File: src/rtl/mem_port_arbiter.sv
// mem_port_arbiter: shares one memory port between instruction fetch and
// data load/store. Picks a winner, formats the word-aligned access (byte
// enables, store-lane replication) and returns aligned, extended load data.
// Only one transaction is outstanding at a time.
module mem_port_arbiter #(
    parameter int MAX_DATA_STREAK = 4
) (
    input  logic        clk,
    input  logic        reset_n,
    input  logic        instr_req,
    input  logic [31:0] instr_addr,
    output logic        instr_gnt,
    output logic        instr_rvalid,
    output logic [31:0] instr_rdata,
    input  logic        data_req,
    input  logic        data_wr,
    input  logic [1:0]  data_byte,
    input  logic        data_zero_extnd,
    input  logic [31:0] data_addr,
    input  logic [31:0] data_wdata,
    output logic        data_gnt,
    output logic        data_rvalid,
    output logic [31:0] data_rdata,
    output logic        misaligned_err,
    output logic        mem_req,
    output logic        mem_we,
    output logic [3:0]  mem_be,
    output logic [31:0] mem_addr,
    output logic [31:0] mem_wdata,
    input  logic        mem_gnt,
    input  logic        mem_rvalid,
    input  logic [31:0] mem_rdata
);
    localparam logic [1:0] ST_IDLE = 2'd0;
    localparam logic [1:0] ST_REQ  = 2'd1;
    localparam logic [1:0] ST_RESP = 2'd2;
    localparam logic [1:0] ST_ERR  = 2'd3;

    localparam logic [1:0] SZ_BYTE = 2'd0;
    localparam logic [1:0] SZ_HALF = 2'd1;
    localparam logic [1:0] SZ_WORD = 2'd3;

    localparam int SW = (MAX_DATA_STREAK < 1) ? 1 : $clog2(MAX_DATA_STREAK + 1);
    localparam logic [SW-1:0] STREAK_MAX = SW'(MAX_DATA_STREAK);

    // Access is rejected when the size is reserved or the address is not
    // naturally aligned for the size.
    function automatic logic misaligned_f(input logic [1:0] size, input logic [1:0] lo);
        logic bad;
        case (size)
            SZ_BYTE: bad = 1'b0;
            SZ_HALF: bad = lo[0];
            SZ_WORD: bad = (lo != 2'b00);
            default: bad = 1'b1;
        endcase
        return bad;
    endfunction

    function automatic logic [3:0] byte_en_f(input logic [1:0] size, input logic [1:0] lo);
        logic [3:0] be;
        case (size)
            SZ_BYTE: be = 4'b0001 << lo;
            SZ_HALF: be = 4'b0011 << lo;
            default: be = 4'b1111;
        endcase
        return be;
    endfunction

    // Replicate the LSB-justified store data onto every lane so the byte
    // enables alone select the written bytes.
    function automatic logic [31:0] lanes_f(input logic [1:0] size, input logic [31:0] wd);
        logic [31:0] v;
        case (size)
            SZ_BYTE: v = {4{wd[7:0]}};
            SZ_HALF: v = {2{wd[15:0]}};
            default: v = wd;
        endcase
        return v;
    endfunction

    function automatic logic [31:0] load_f(input logic [1:0] size, input logic zext,
                                           input logic [1:0] lo, input logic [31:0] rd);
        logic [31:0] sh;
        logic [31:0] v;
        sh = rd >> {lo, 3'b000};
        case (size)
            SZ_BYTE: v = {{24{~zext & sh[7]}}, sh[7:0]};
            SZ_HALF: v = {{16{~zext & sh[15]}}, sh[15:0]};
            default: v = rd;
        endcase
        return v;
    endfunction

    logic [1:0]    state_r;
    logic [SW-1:0] streak_r;
    logic          owner_data_r;
    logic [1:0]    size_r;
    logic          zext_r;
    logic          we_r;
    logic [1:0]    lo_r;
    logic          mem_req_r;
    logic          mem_we_r;
    logic [3:0]    mem_be_r;
    logic [31:0]   mem_addr_r;
    logic [31:0]   mem_wdata_r;
    logic          instr_rvalid_r;
    logic [31:0]   instr_rdata_r;
    logic          data_rvalid_r;
    logic [31:0]   data_rdata_r;
    logic          mis_err_r;

    logic          fetch_forced_s;
    logic          pick_data_s;
    logic          pick_instr_s;
    logic          data_bad_s;
    logic [SW-1:0] streak_next_s;
    logic          unused_addr_bits_s;

    assign data_bad_s         = misaligned_f(data_byte, data_addr[1:0]);
    assign unused_addr_bits_s = ^instr_addr[1:0];

    // Arbitration: data wins unless fetch has waited through a full data streak.
    always_comb begin
        fetch_forced_s = instr_req & (streak_r == STREAK_MAX);
        pick_data_s    = 1'b0;
        pick_instr_s   = 1'b0;
        if (state_r == ST_IDLE) begin
            if (data_req & ~fetch_forced_s) begin
                pick_data_s = 1'b1;
            end else if (instr_req) begin
                pick_instr_s = 1'b1;
            end else begin
                pick_data_s  = 1'b0;
                pick_instr_s = 1'b0;
            end
        end else begin
            pick_data_s  = 1'b0;
            pick_instr_s = 1'b0;
        end
    end

    // Streak counts data wins while fetch waits; anything else clears it.
    always_comb begin
        streak_next_s = streak_r;
        if (state_r == ST_IDLE) begin
            if (pick_data_s & instr_req) begin
                streak_next_s = (streak_r == STREAK_MAX) ? streak_r : streak_r + 1'b1;
            end else begin
                streak_next_s = {SW{1'b0}};
            end
        end else begin
            streak_next_s = streak_r;
        end
    end

    // Sequencer FSM: latch the winner, drive memory, register the response.
    always_ff @(posedge clk) begin
        if (!reset_n) begin
            state_r        <= ST_IDLE;
            streak_r       <= {SW{1'b0}};
            owner_data_r   <= 1'b0;
            size_r         <= 2'd0;
            zext_r         <= 1'b0;
            we_r           <= 1'b0;
            lo_r           <= 2'd0;
            mem_req_r      <= 1'b0;
            mem_we_r       <= 1'b0;
            mem_be_r       <= 4'd0;
            mem_addr_r     <= 32'd0;
            mem_wdata_r    <= 32'd0;
            instr_rvalid_r <= 1'b0;
            instr_rdata_r  <= 32'd0;
            data_rvalid_r  <= 1'b0;
            data_rdata_r   <= 32'd0;
            mis_err_r      <= 1'b0;
        end else begin
            instr_rvalid_r <= 1'b0;
            data_rvalid_r  <= 1'b0;
            mis_err_r      <= 1'b0;
            streak_r       <= streak_next_s;
            case (state_r)
                ST_IDLE: begin
                    if (pick_data_s) begin
                        owner_data_r <= 1'b1;
                        size_r       <= data_byte;
                        zext_r       <= data_zero_extnd;
                        we_r         <= data_wr;
                        lo_r         <= data_addr[1:0];
                        if (data_bad_s) begin
                            state_r <= ST_ERR;
                        end else begin
                            state_r     <= ST_REQ;
                            mem_req_r   <= 1'b1;
                            mem_we_r    <= data_wr;
                            mem_be_r    <= byte_en_f(data_byte, data_addr[1:0]);
                            mem_addr_r  <= {data_addr[31:2], 2'b00};
                            mem_wdata_r <= lanes_f(data_byte, data_wdata);
                        end
                    end else if (pick_instr_s) begin
                        owner_data_r <= 1'b0;
                        size_r       <= SZ_WORD;
                        zext_r       <= 1'b0;
                        we_r         <= 1'b0;
                        lo_r         <= 2'd0;
                        state_r      <= ST_REQ;
                        mem_req_r    <= 1'b1;
                        mem_we_r     <= 1'b0;
                        mem_be_r     <= 4'b1111;
                        mem_addr_r   <= {instr_addr[31:2], 2'b00};
                        mem_wdata_r  <= 32'd0;
                    end else begin
                        state_r <= ST_IDLE;
                    end
                end
                ST_REQ: begin
                    if (mem_gnt) begin
                        state_r   <= ST_RESP;
                        mem_req_r <= 1'b0;
                    end else begin
                        state_r <= ST_REQ;
                    end
                end
                ST_RESP: begin
                    if (mem_rvalid) begin
                        state_r <= ST_IDLE;
                        if (owner_data_r) begin
                            data_rvalid_r <= 1'b1;
                            data_rdata_r  <= we_r ? 32'd0 : load_f(size_r, zext_r, lo_r, mem_rdata);
                        end else begin
                            instr_rvalid_r <= 1'b1;
                            instr_rdata_r  <= mem_rdata;
                        end
                    end else begin
                        state_r <= ST_RESP;
                    end
                end
                ST_ERR: begin
                    state_r       <= ST_IDLE;
                    data_rvalid_r <= 1'b1;
                    mis_err_r     <= 1'b1;
                    data_rdata_r  <= 32'd0;
                end
                default: begin
                    state_r   <= ST_IDLE;
                    mem_req_r <= 1'b0;
                end
            endcase
        end
    end

    // Grants must coincide with the memory accept, so they decode the state
    // register together with mem_gnt; the error grant is the ERR state itself.
    assign instr_gnt      = (state_r == ST_REQ) & mem_gnt & ~owner_data_r;
    assign data_gnt       = ((state_r == ST_REQ) & mem_gnt & owner_data_r) | (state_r == ST_ERR);
    assign instr_rvalid   = instr_rvalid_r;
    assign instr_rdata    = instr_rdata_r;
    assign data_rvalid    = data_rvalid_r;
    assign data_rdata     = data_rdata_r;
    assign misaligned_err = mis_err_r;
    assign mem_req        = mem_req_r;
    assign mem_we         = mem_we_r;
    assign mem_be         = mem_be_r;
    assign mem_addr       = mem_addr_r;
    assign mem_wdata      = mem_wdata_r;
endmodule

File: config.mk
export PLATFORM = ihp-sg13g2
export DESIGN_NAME = mem_port_arbiter
export DESIGN_NICKNAME = d
export VERILOG_FILES = /design/src/rtl/mem_port_arbiter.sv
export SDC_FILE = /design/constraint.sdc
export NUM_CORES = 1
export LEC_CHECK = 0
export BUFFER_PORTS_ARGS = -buffer_cell sg13g2_buf_2
export CAP_MARGIN = 10
export CORE_ASPECT_RATIO = 0.9
export CORE_UTILIZATION = 47
export DETAILED_ROUTE_END_ITERATION = 8
export PLACE_DENSITY = 0.78
export SLEW_MARGIN = 20
export SYNTH_ARGS = -nofsm -noshare
export SYNTH_HDL_FRONTEND = slang
export SYNTH_SLANG_ARGS = --single-unit
File: constraint.sdc
create_clock -name clk -period 1.2 [get_ports clk]
set_input_delay 0.12 -clock clk [delete_from_list [all_inputs] [get_ports clk]]
set_output_delay 0.12 -clock clk [all_outputs]
set_load 0.03 [all_outputs]
==> run summary, run 1 <==
failing checks -> fanout limit, setup timing
GRT Total Usage -> 11.5%
top cells by count, synth -> 147 x dfrbpq_1, 121 x a21oi_1, 112 x nand2_1, 68 x o21ai_1, 57 x mux2_1
post-layout min period -> 1.20 ns
Worst Setup Start Kind -> input pin
most frequent cell after synthesis -> dfrbpq_1
DRC viols -> 0
ANT nets after route -> 0
area grow syn2layout -> 51.2%
CTS tree -> built
Slew Limit Fails -> 0
routed len/inst -> 26.8 um
pins over their fanout limit -> 1
vias in the first global route -> 8242
antenna violations before repair -> 0
crit path cell chain -> dlygate4sd3_1 > buf_2 > a22oi_1 > buf_2 > nor3_2 > buf_8 > buf_1 > o21ai_1 > a21oi_1
CP max stage delay -> 0.36 ns
n_taps -> 0
final setup fails -> 1
fmax -> 0.833 GHz
wl on Metal2 -> 20000 um
outcome -> finished, violations left
cell mode on critical path -> buf_2
DR top layer -> Metal4
I/O pin count -> 277
critical path type -> input pin to register
IO buf count -> 272
Metal4 wire len -> 1440 um
initial DRC count -> 479
via count -> 8121
crit share post-route -> 100%
hold slack -> 0.0418 ns
Mapped Area -> 14100 um2
H-tree Lvls -> 5
Inserted Diodes -> 0
CP max stage cell -> dlygate4sd3_1
Overflow after GRT -> 0
CTS Root Cell -> buf_8
crit path max fanout -> 8
largest area contributor in the netlist -> dfrbpq_1
die height -> 199 um
VDD IR max -> 16700 uV
Main synth FF type -> dfrbpq_1
clock latency at the later pin of the worst-skew pair -> 0.37 ns
Final #Nets -> 1583
share of the yosys chip area belonging to registers -> 51.0%
Final Util -> 72.0%
layout cell share with drive strength beyond 1 -> 30.0%
routed wire length -> 39100 um
Core Region -> 29600 um2
routability cong. -> 0.597
Hold Crit Class -> input pin to register
die extent in x -> 218 um
Fin. Hold Viols -> 0
Yosys cell types -> 34
clock sinks -> 147
synth top area cells -> dfrbpq_1 51%, a21oi_1 7.8%, mux2_1 7.3%
final setup margin -> -0.0000761 ns
TritonCTS Buffers -> 49
Worst Path Required -> 1.44 ns
FP Rows -> 43
CTS Buffer Depth -> 3
clock-pin transition on the worst setup and hold timing paths -> 0.03 ns
wire length on Metal3 -> 17600 um
first-pass GRT wire length -> 57400 um
Leakage -> 700 nW
FF/Latch Area -> 7210 um2
synth warn -> 1
Gate Count Post-Synth -> 847
post-synth top area share -> 51.0%
slew at the pin closest to its max-slew limit -> 0.198 ns
critical path capture point type -> register
Max-cap violations -> 0
Syn Area/Cell -> 16.7 um2
DP HPWL -> 29600 um
Worst EP arrival -> 1.44 ns
flip-flop and latch count after synthesis -> 147
pwr/cell area -> 705 nW/um2
vias per cell -> 5.58
Filler cells -> 1330
Die Area -> 43400 um2
largest net degree at the start of global routing -> 17
Clock Skew -> 0.00806 ns
RSZ-0062 raised after global routing -> true
worst rel slew slack -> 92.1%
multi-input logic area -> 6200 um2
Initial Util -> 47.6%
First-pass DRT Iterations -> 5
stage by stage:
| stage | instances | setup slack [ns] | total power, mW | setup TNS, ns | area, um2 |
|---|---|---|---|---|---|
| floorplan | 994 | 0.0138 | 8.23 | 0 | 15200 |
| global placement | 1324 | -0.00797 | 9.02 | -0.0643 | 18400 |
| detailed placement | 1324 | -0.0452 | 9.06 | -0.764 | 18400 |
| CTS | 1437 | 0.000750 | 14.9 | 0 | 20800 |
| global route | 1456 | -0.0881 | 15.5 | -2.75 | 21300 |
| finish | 1456 | -0.0000761 | 15.0 | -0.0000761 | 21300 |
timing repair:
action                     4_1_cts  5_1_grt
hold endpoints to repair        72        0
gates resized for setup         11       71
setup buffers                    5       22
gates cloned                     0        0
setup endpoints to repair       57      101
hold buffers                    46        0
pin swaps                        5       47
layout by cell type (no fill, tap or decap), types with 5 or more instances in the layout:
master	n
tiehi	147
nand3_1	10
dfrbpq_1	142
a22oi_1	38
buf_2	298
buf_4	10
buf_16	21
a21oi_2	22
nand2_1	112
buf_8	62
mux2_1	57
a21o_1	32
nand4_1	32
nor3_1	14
nand2b_1	42
inv_1	27
dfrbpq_2	5
dlygate4sd3_1	46
a21oi_1	99
o21ai_1	68
buf_1	94
and2_1	19
nor4_1	5
nor2_1	23
sequential cells by signal, summed over array words and instances (netlist names):
signal / flops
data_rdata: 32
instr_rdata: 32
mem_wdata: 32
mem_addr: 30
mem_be: 4
streak_r: 3
lo_r: 2
size_r: 2
state_r: 2
data_rvalid: 1
instr_rvalid: 1
mem_req: 1
mem_we: 1
misaligned_err: 1
owner_data_r: 1
we_r: 1
zext_r: 1
path summary, 6_finish.rpt:
path                                      from               to  slack [ns]  cells past startpoint
worst max-delay path              data_addr[0]    mem_wdata[19]    -0.00008                      9
worst min-delay path            data_wdata[29]    mem_wdata[29]        0.04                      5
worst max register to register      state_r[1]  instr_rdata[20]        0.02                      7
worst min register to register   data_rdata[1]    data_rdata[1]        0.29                      2
kinds of logic (layout without fill, tap and decap cells):
logic type	Yosys count	in the layout	share of synthesized area, %
compound gates	262	262	18.2
xor+xnor	1	1	0.103
buf+inv	98	560	6.09
flops	147	147	51.0
mux	57	57	7.32
other cells	2	149	0.103
simple gates	280	280	17.1
metal layers:
layer,global-route usage [%],vias to the layer above
Metal5,0,-
Metal4,0.176,0
Metal3,18.7,222
Metal2,28.1,3743
Metal1,-,4156
critical path: cells and delay by family:
kind | cells | cell delay [ns]
compound gates | 3 | 0.31
simple gates | 1 | 0.17
buf+inv | 5 | 0.85
where the power goes:
part	total, mW	switching, mW	internal (mW)
logic	2.20	1.18	1.03
registers	7.11	0.108	7.00
clock network	5.74	1.76	3.98
total	15.0	3.04	12.0
cell type report:
cell class | instances | area share (%)
inverters | 16 | 0.425
multi-input cells | 600 | 29.0
clock inverters | 13 | 0.331
tie cells | 149 | 5.07
repair buffers | 482 | 24.3
clock buffers | 49 | 7.05
flip-flops and latches | 147 | 33.8
Power figures use the tool's default switching activity.
==> inputs of run 2 (changes only) <==
- GPL_TIMING_DRIVEN: default -> 0
- PLACE_DENSITY: 0.78 -> 0.88
- SLEW_MARGIN: 20 -> 15
==> run 2 against run 1 <==
  * The run still ends with fanout limit, setup timing unresolved
  * First-iteration DRC count rose to 2.5 times the previous value
  * Core utilization up 5.7 points
  * Worst setup slack worse by 0.16 ns
  * Clock-buffer cell count unchanged
  * Cell area up 7.9%
  * Largest cell class unchanged
==> run summary, run 2 (synthesized netlist as in run 1, its figures left out) <==
hold path endpoint -> mem_addr[26] (was mem_wdata[29])
Fin. Hold Viols -> 0 (unchanged)
first-pass GRT wire length -> 70800 um (was 57400 um)
DRC viols -> 0 (unchanged)
critical path capture point type -> register (unchanged)
die extent in x -> 218 um (unchanged)
pwr/cell area -> 690 nW/um2 (was 705 nW/um2)
hold slack -> 0.0396 ns (was 0.0418 ns)
Final #Nets -> 1636 (was 1583)
crit path max fanout -> 5 (was 8)
VDD IR max -> 28700 uV (was 16700 uV)
Metal3 GRT Util -> 20.9% (was 18.7%)
cell mode on critical path -> buf_1 (was buf_2)
outcome -> finished, violations left (unchanged)
Max-cap violations -> 0 (unchanged)
critical path type -> register to register (was input pin to register)
Die Area -> 43400 um2 (unchanged)
final setup fails -> 126 (was 1)
Crit. Startpoint -> state_r[1] (was data_addr[0])
GRT Total Usage -> 14.6% (was 11.5%)
Leakage -> 684 nW (was 700 nW)
ANT nets after route -> 0 (unchanged)
reg-to-reg slack, setup -> -0.16 ns (was 0.02 ns)
H-tree Lvls -> 5 (unchanged)
Final Util -> 77.7% (was 72.0%)
worst rel slew slack -> 88.7% (was 92.1%)
FP Rows -> 43 (unchanged)
routed wire length -> 56900 um (was 39100 um)
initial DRC count -> 1208 (was 479)
CTS Buffer Depth -> 3 (unchanged)
die height -> 199 um (unchanged)
commonest non-fill, non-tap cell in the layout -> buf_2 (unchanged)
Slew Limit Fails -> 0 (unchanged)
fmax -> 0.736 GHz (was 0.833 GHz)
largest net degree at the start of global routing -> 17 (unchanged)
slew at the pin closest to its max-slew limit -> 0.283 ns (was 0.198 ns)
Hold Path Cell Cnt -> 3 (was 5)
CP max stage cell -> dfrbpq_1 (was dlygate4sd3_1)
Place WS -> -0.616 ns (was -0.0452 ns)
RSZ-0062 raised after global routing -> true (unchanged)
post-route cell area -> 23000 um2 (was 21300 um2)
Critical R2R Launch -> state_r[1] (unchanged)
Core Region -> 29600 um2 (unchanged)
n_taps -> 0 (unchanged)
antenna violations before repair -> 0 (unchanged)
R2R depth -> 14 (was 7)
Placed Area -> 18100 um2 (was 18400 um2)
Top delay family on crit path -> buffers and inverters (unchanged)
post-layout min period -> 1.36 ns (was 1.20 ns)
Worst Setup Start Kind -> register (was input pin)
worst hold start -> data_addr[26] (was data_wdata[29])
CTS Root Cell -> buf_8 (unchanged)
most frequent cells in the layout -> 303 x buf_2, 147 x tiehi, 142 x dfrbpq_1 (was 298 x buf_2, 147 x tiehi, 142 x dfrbpq_1)
Inserted Diodes -> 0 (unchanged)
clock latency at the later pin of the worst-skew pair -> 0.38 ns (was 0.37 ns)
TritonCTS Buffers -> 49 (unchanged)
layout cell share with drive strength beyond 1 -> 35.3% (was 30.0%)
clock sinks -> 147 (unchanged)
CTS tree -> built (unchanged)
vias per cell -> 6.82 (was 5.58)
Clock Skew -> 0.0138 ns (was 0.00806 ns)
reg2reg end -> state_r[1] (was instr_rdata[20])
crit share post-route -> 113% (was 100%)
buffers and inverters on the worst path -> 11 (was 5)
First-pass DRT Iterations -> 6 (was 5)
pins over their fanout limit -> 1 (unchanged)
I/O pin count -> 277 (unchanged)
via count -> 10300 (was 8121)
routability cong. -> 0.609 (was 0.597)
CP max stage delay -> 0.19 ns (was 0.36 ns)
routed len/inst -> 37.7 um (was 26.8 um)
Hold Crit Class -> input pin to register (unchanged)
failing checks -> fanout limit, setup timing (unchanged)
Tot Pwr -> 15.9 mW (was 15.0 mW)
crit path cell chain -> buf_8 > nand2b_2 > buf_1 > buf_1 > buf_1 > buf_1 > buf_1 > buf_1 > buf_1 > buf_1 > buf_2 > o21ai_1 > o21ai_1 > inv_1 (was dlygate4sd3_1 > buf_2 > a22oi_1 > buf_2 > nor3_2 > buf_8 > buf_1 > o21ai_1 > a21oi_1)
Initial Util -> 47.6% (unchanged)
GR peak layer -> Metal2 (unchanged)
final setup margin -> -0.158 ns (was -0.0000761 ns)
area grow syn2layout -> 63.1% (was 51.2%)
Overflow after GRT -> 0 (unchanged)
DP HPWL -> 32500 um (was 29600 um)
clock-pin transition on the worst setup and hold timing paths -> 0.03 ns (about the same)
Worst Path Required -> 1.46 ns (was 1.44 ns)
vias in the first global route -> 9238 (was 8242)
Worst EP arrival -> 1.62 ns (was 1.44 ns)
IO buf count -> 270 (was 272)
Metal2 Use GR -> 37.1% (was 28.1%)
Metal4 Use GR -> 2.64% (was 0.176%)
-- run 2: cell count changes in the layout (fill, tap and decap cells not counted), moves of 4 or more --
| cell | change |
|---|---|
| nand2_1 | -22 |
| a21oi_2 | +13 |
| a21oi_1 | -13 |
| nor3_2 | +5 |
| nor4_2 | +4 |
| nand2_2 | +22 |
| nor4_1 | -4 |
| nor3_1 | -5 |
| buf_16 | +15 |
| buf_8 | +30 |
| buf_2 | +5 |
-- run 2: cell type report --
cell class / instances / area [um2]
inverters: 16 / 94.3
multi-input cells: 600 / 6430
clock buffers: 49 / 1500
plain buffers: 71 / 1130
clock inverters: 13 / 70.8
fillers: 987 / 6610
flip-flops and latches: 147 / 7210
tie cells: 149 / 1080
repair buffers: 464 / 5520
-- run 2: layer usage --
layer | routed length [um] | vias up | share of wire [%]
Metal1 | - | 4266 | -
Metal2 | 26300 | 4911 | 46
Metal3 | 21900 | 1069 | 38
Metal4 | 8610 | 52 | 15
Metal5 | 179 | - | 0.31
-- run 2: metrics by stage --
step,setup TNS (ns),instances
after global routing,-18.56,1509
after CTS,-1.58,1489
after floorplan,0,994
after detailed placement,-47.76,1334
after global placement,-11.55,1264
final,-9.03,1509
-- run 2: timing repair --
action | in CTS | in global routing
setup endpoints to repair | 138 | 142
setup buffers | 57 | 36
gates resized for setup | 173 | 152
endpoints found under the hold margin | 73 | 0
hold buffers | 45 | 0
pin swaps | 40 | 71
-- run 2: how the worst max path moves through the flow --
stage	endpoint	slack, ns	depth (start not counted)
floorplan	mem_addr[18]	0.01	8
global placement	mem_wdata[10]	-0.21	7
detailed placement	mem_wdata[9]	-0.62	11
CTS	mem_wdata[13]	-0.07	9
global route	mem_addr[18]	-0.24	9
finish	state_r[1]	-0.16	14
-- run 2: report_power, final --
part | switching, mW | internal (mW)
sequential | 0.120 | 7.00
combinational | 1.50 | 1.32
clock | 1.98 | 3.99
-- run 2: tightest hold or removal path: stages --
cell,delay [ns]
buf_2,0.05
mux2_1,0.08
a21o_1,0.09
==> inputs of run 3 (changes only) <==
- CORE_MARGIN: default -> 22
- RECOVER_POWER: default -> 50
==> run 3 against run 2 <==
  * The flow still finishes with violations (fanout limit, setup timing)
  * Global-route usage shrank 0.25 points
  * Maximum frequency shrank 6.9%
  * Sequential share of layout area shrank 0.65 points
  * Critical path depth shrank 4
  * Critical endpoint is now mem_addr[4]
  * Hold slack lost 0.0029 ns
  * Sequential power is essentially flat
==> run summary, run 3 (synthesized netlist as in run 1, its figures left out) <==
outcome -> finished, violations left (unchanged)
failing checks -> fanout limit, setup timing (unchanged)
routed len/inst -> 40.3 um (was 37.7 um)
First-pass DRT Iterations -> 5 (was 6)
cell mode on critical path -> buf_8 (was buf_1)
fmax -> 0.685 GHz (was 0.736 GHz)
Final #Nets -> 1640 (was 1636)
CP max stage cell -> dfrbpq_2 (was dfrbpq_1)
crit share post-route -> 122% (was 113%)
I/O pin count -> 277 (unchanged)
Core Region -> 29600 um2 (unchanged)
worst rel slew slack -> 88.0% (was 88.7%)
Metal4 Use GR -> 2.59% (was 2.64%)
CP max stage delay -> 0.21 ns (was 0.19 ns)
antenna violations before repair -> 0 (unchanged)
crit path cell chain -> buf_8 > nor2_2 > buf_1 > o21ai_1 > buf_2 > buf_8 > nor3_2 > buf_2 > buf_8 > a21o_1 (was buf_8 > nand2b_2 > buf_1 > buf_1 > buf_1 > buf_1 > buf_1 > buf_1 > buf_1 > buf_1 > buf_2 > o21ai_1 > o21ai_1 > inv_1)
Metal2 Use GR -> 37.0% (was 37.1%)
FF/Latch Area -> 7210 um2 (about the same)
Leakage -> 668 nW (was 684 nW)
post-route cell area -> 23500 um2 (was 23000 um2)
Worst Path Required -> 1.45 ns (was 1.46 ns)
DRC viols -> 0 (unchanged)
vias per cell -> 6.91 (was 6.82)
vias in the first global route -> 9324 (was 9238)
Clock Skew -> 0.0193 ns (was 0.0138 ns)
Overflow after GRT -> 0 (unchanged)
most frequent cells in the layout -> 308 x buf_2, 147 x tiehi, 141 x dfrbpq_1 (was 303 x buf_2, 147 x tiehi, 142 x dfrbpq_1)
Worst EP arrival -> 1.71 ns (was 1.62 ns)
routed wire length -> 61000 um (was 56900 um)
Metal3 GRT Util -> 20.2% (was 20.9%)
CTS Buffer Depth -> 3 (unchanged)
TritonCTS Buffers -> 49 (unchanged)
critical path capture point type -> register (unchanged)
Worst Setup Start Kind -> register (unchanged)
CTS Root Cell -> buf_8 (unchanged)
GRT Total Usage -> 14.3% (was 14.6%)
H-tree Lvls -> 5 (unchanged)
hold slack -> 0.0367 ns (was 0.0396 ns)
Slew Limit Fails -> 0 (unchanged)
Inserted Diodes -> 0 (unchanged)
buffers and inverters on the worst path -> 6 (was 11)
n_taps -> 0 (unchanged)
pins over their fanout limit -> 1 (unchanged)
critical path type -> register to register (unchanged)
die height -> 208 um (was 199 um)
Top delay family on crit path -> buffers and inverters (unchanged)
Fin. Hold Viols -> 0 (unchanged)
via count -> 10500 (was 10300)
commonest non-fill, non-tap cell in the layout -> buf_2 (unchanged)
Max-cap violations -> 0 (unchanged)
slew at the pin closest to its max-slew limit -> 0.301 ns (was 0.283 ns)
IO buf count -> 270 (unchanged)
Die Area -> 47300 um2 (was 43400 um2)
post-layout min period -> 1.46 ns (was 1.36 ns)
pwr/cell area -> 681 nW/um2 (was 690 nW/um2)
routability cong. -> 0.630 (was 0.609)
Filler cells -> 932 (was 987)
clock sinks -> 147 (unchanged)
crit path max fanout -> 8 (was 5)
Final Util -> 79.4% (was 77.7%)
RSZ-0062 raised after global routing -> true (unchanged)
clock-pin transition on the worst setup and hold timing paths -> 0.03 ns (about the same)
FP Rows -> 43 (unchanged)
final setup fails -> 140 (was 126)
final setup margin -> -0.259 ns (was -0.158 ns)
CTS tree -> built (unchanged)
area grow syn2layout -> 66.6% (was 63.1%)
Initial Util -> 47.6% (unchanged)
multi-input logic area -> 6590 um2 (was 6430 um2)
Placed Area -> 18100 um2 (unchanged)
clock latency at the later pin of the worst-skew pair -> 0.39 ns (was 0.38 ns)
die extent in x -> 227 um (was 218 um)
GR peak layer -> Metal2 (unchanged)
layout cell share with drive strength beyond 1 -> 38.5% (was 35.3%)
VDD IR max -> 17100 uV (was 28700 uV)
initial DRC count -> 1111 (was 1208)
largest net degree at the start of global routing -> 17 (unchanged)
Hold Crit Class -> input pin to register (unchanged)
ANT nets after route -> 0 (unchanged)
DP HPWL -> 34100 um (was 32500 um)
first-pass GRT wire length -> 75000 um (was 70800 um)
[run 3: area by class of cell]
cell class / instances / share of cell area [%]
sequential: 147 / 30.7
multi-input combinational: 600 / 28.0
timing repair buffer: 469 / 24.5
clock buffer: 49 / 6.39
buffer: 70 / 5.17
tie: 149 / 4.60
inverter: 16 / 0.393
clock inverter: 13 / 0.301
[run 3: final timing paths]
path                            slack, ns  depth (start not counted)          start       endpoint
worst max-delay path                -0.26                         10     state_r[0]    mem_addr[4]
worst min-delay path                 0.04                          3  data_addr[26]   mem_addr[26]
worst min register to register       0.30                          2  data_rdata[0]  data_rdata[0]
worst max register to register      -0.26                         10     state_r[0]    mem_addr[4]
[run 3: repair_timing]
action | in CTS | in global routing
pin swaps | 56 | 68
endpoints found under the hold margin | 74 | 0
hold buffers | 46 | 0
setup buffers | 57 | 40
cloned | 0 | 0
endpoints found under the setup margin | 138 | 142
gates resized for setup | 206 | 181
[run 3: per-layer routing]
layer   wire length (um)  part of all wire, %
Metal5               264                 0.43
Metal4              9550                   16
Metal3             23700                   39
Metal2             27500                   45
[run 3: through the flow]
stage | cells | setup slack (ns) | power (mW) | TNS (ns)
after floorplan | 994 | 0.0138 | 8.23 | 0
after global placement | 1264 | -0.239 | 8.85 | -11.82
after detailed placement | 1334 | -0.625 | 9.00 | -49.81
after CTS | 1490 | -0.0852 | 15.2 | -3.39
after global routing | 1513 | -0.343 | 16.3 | -28.02
final | 1513 | -0.259 | 16.0 | -22.21
[run 3: worst reg2reg max path, stage delays in order, from the launching register on]
cell and delay [ns]:
dfrbpq_2 0.21, buf_8 0.08, nor2_2 0.11, buf_1 0.12
o21ai_1 0.08, buf_2 0.12, buf_8 0.09, nor3_2 0.16
buf_2 0.17, buf_8 0.10, a21o_1 0.10
[run 3: power breakdown]
part           internal, mW  total, mW  switching [mW]
Sequential             7.00       7.13           0.130
Clock                  3.99       5.99            2.00
Combinational          1.37       2.91            1.55
Total                  12.4       16.0            3.68
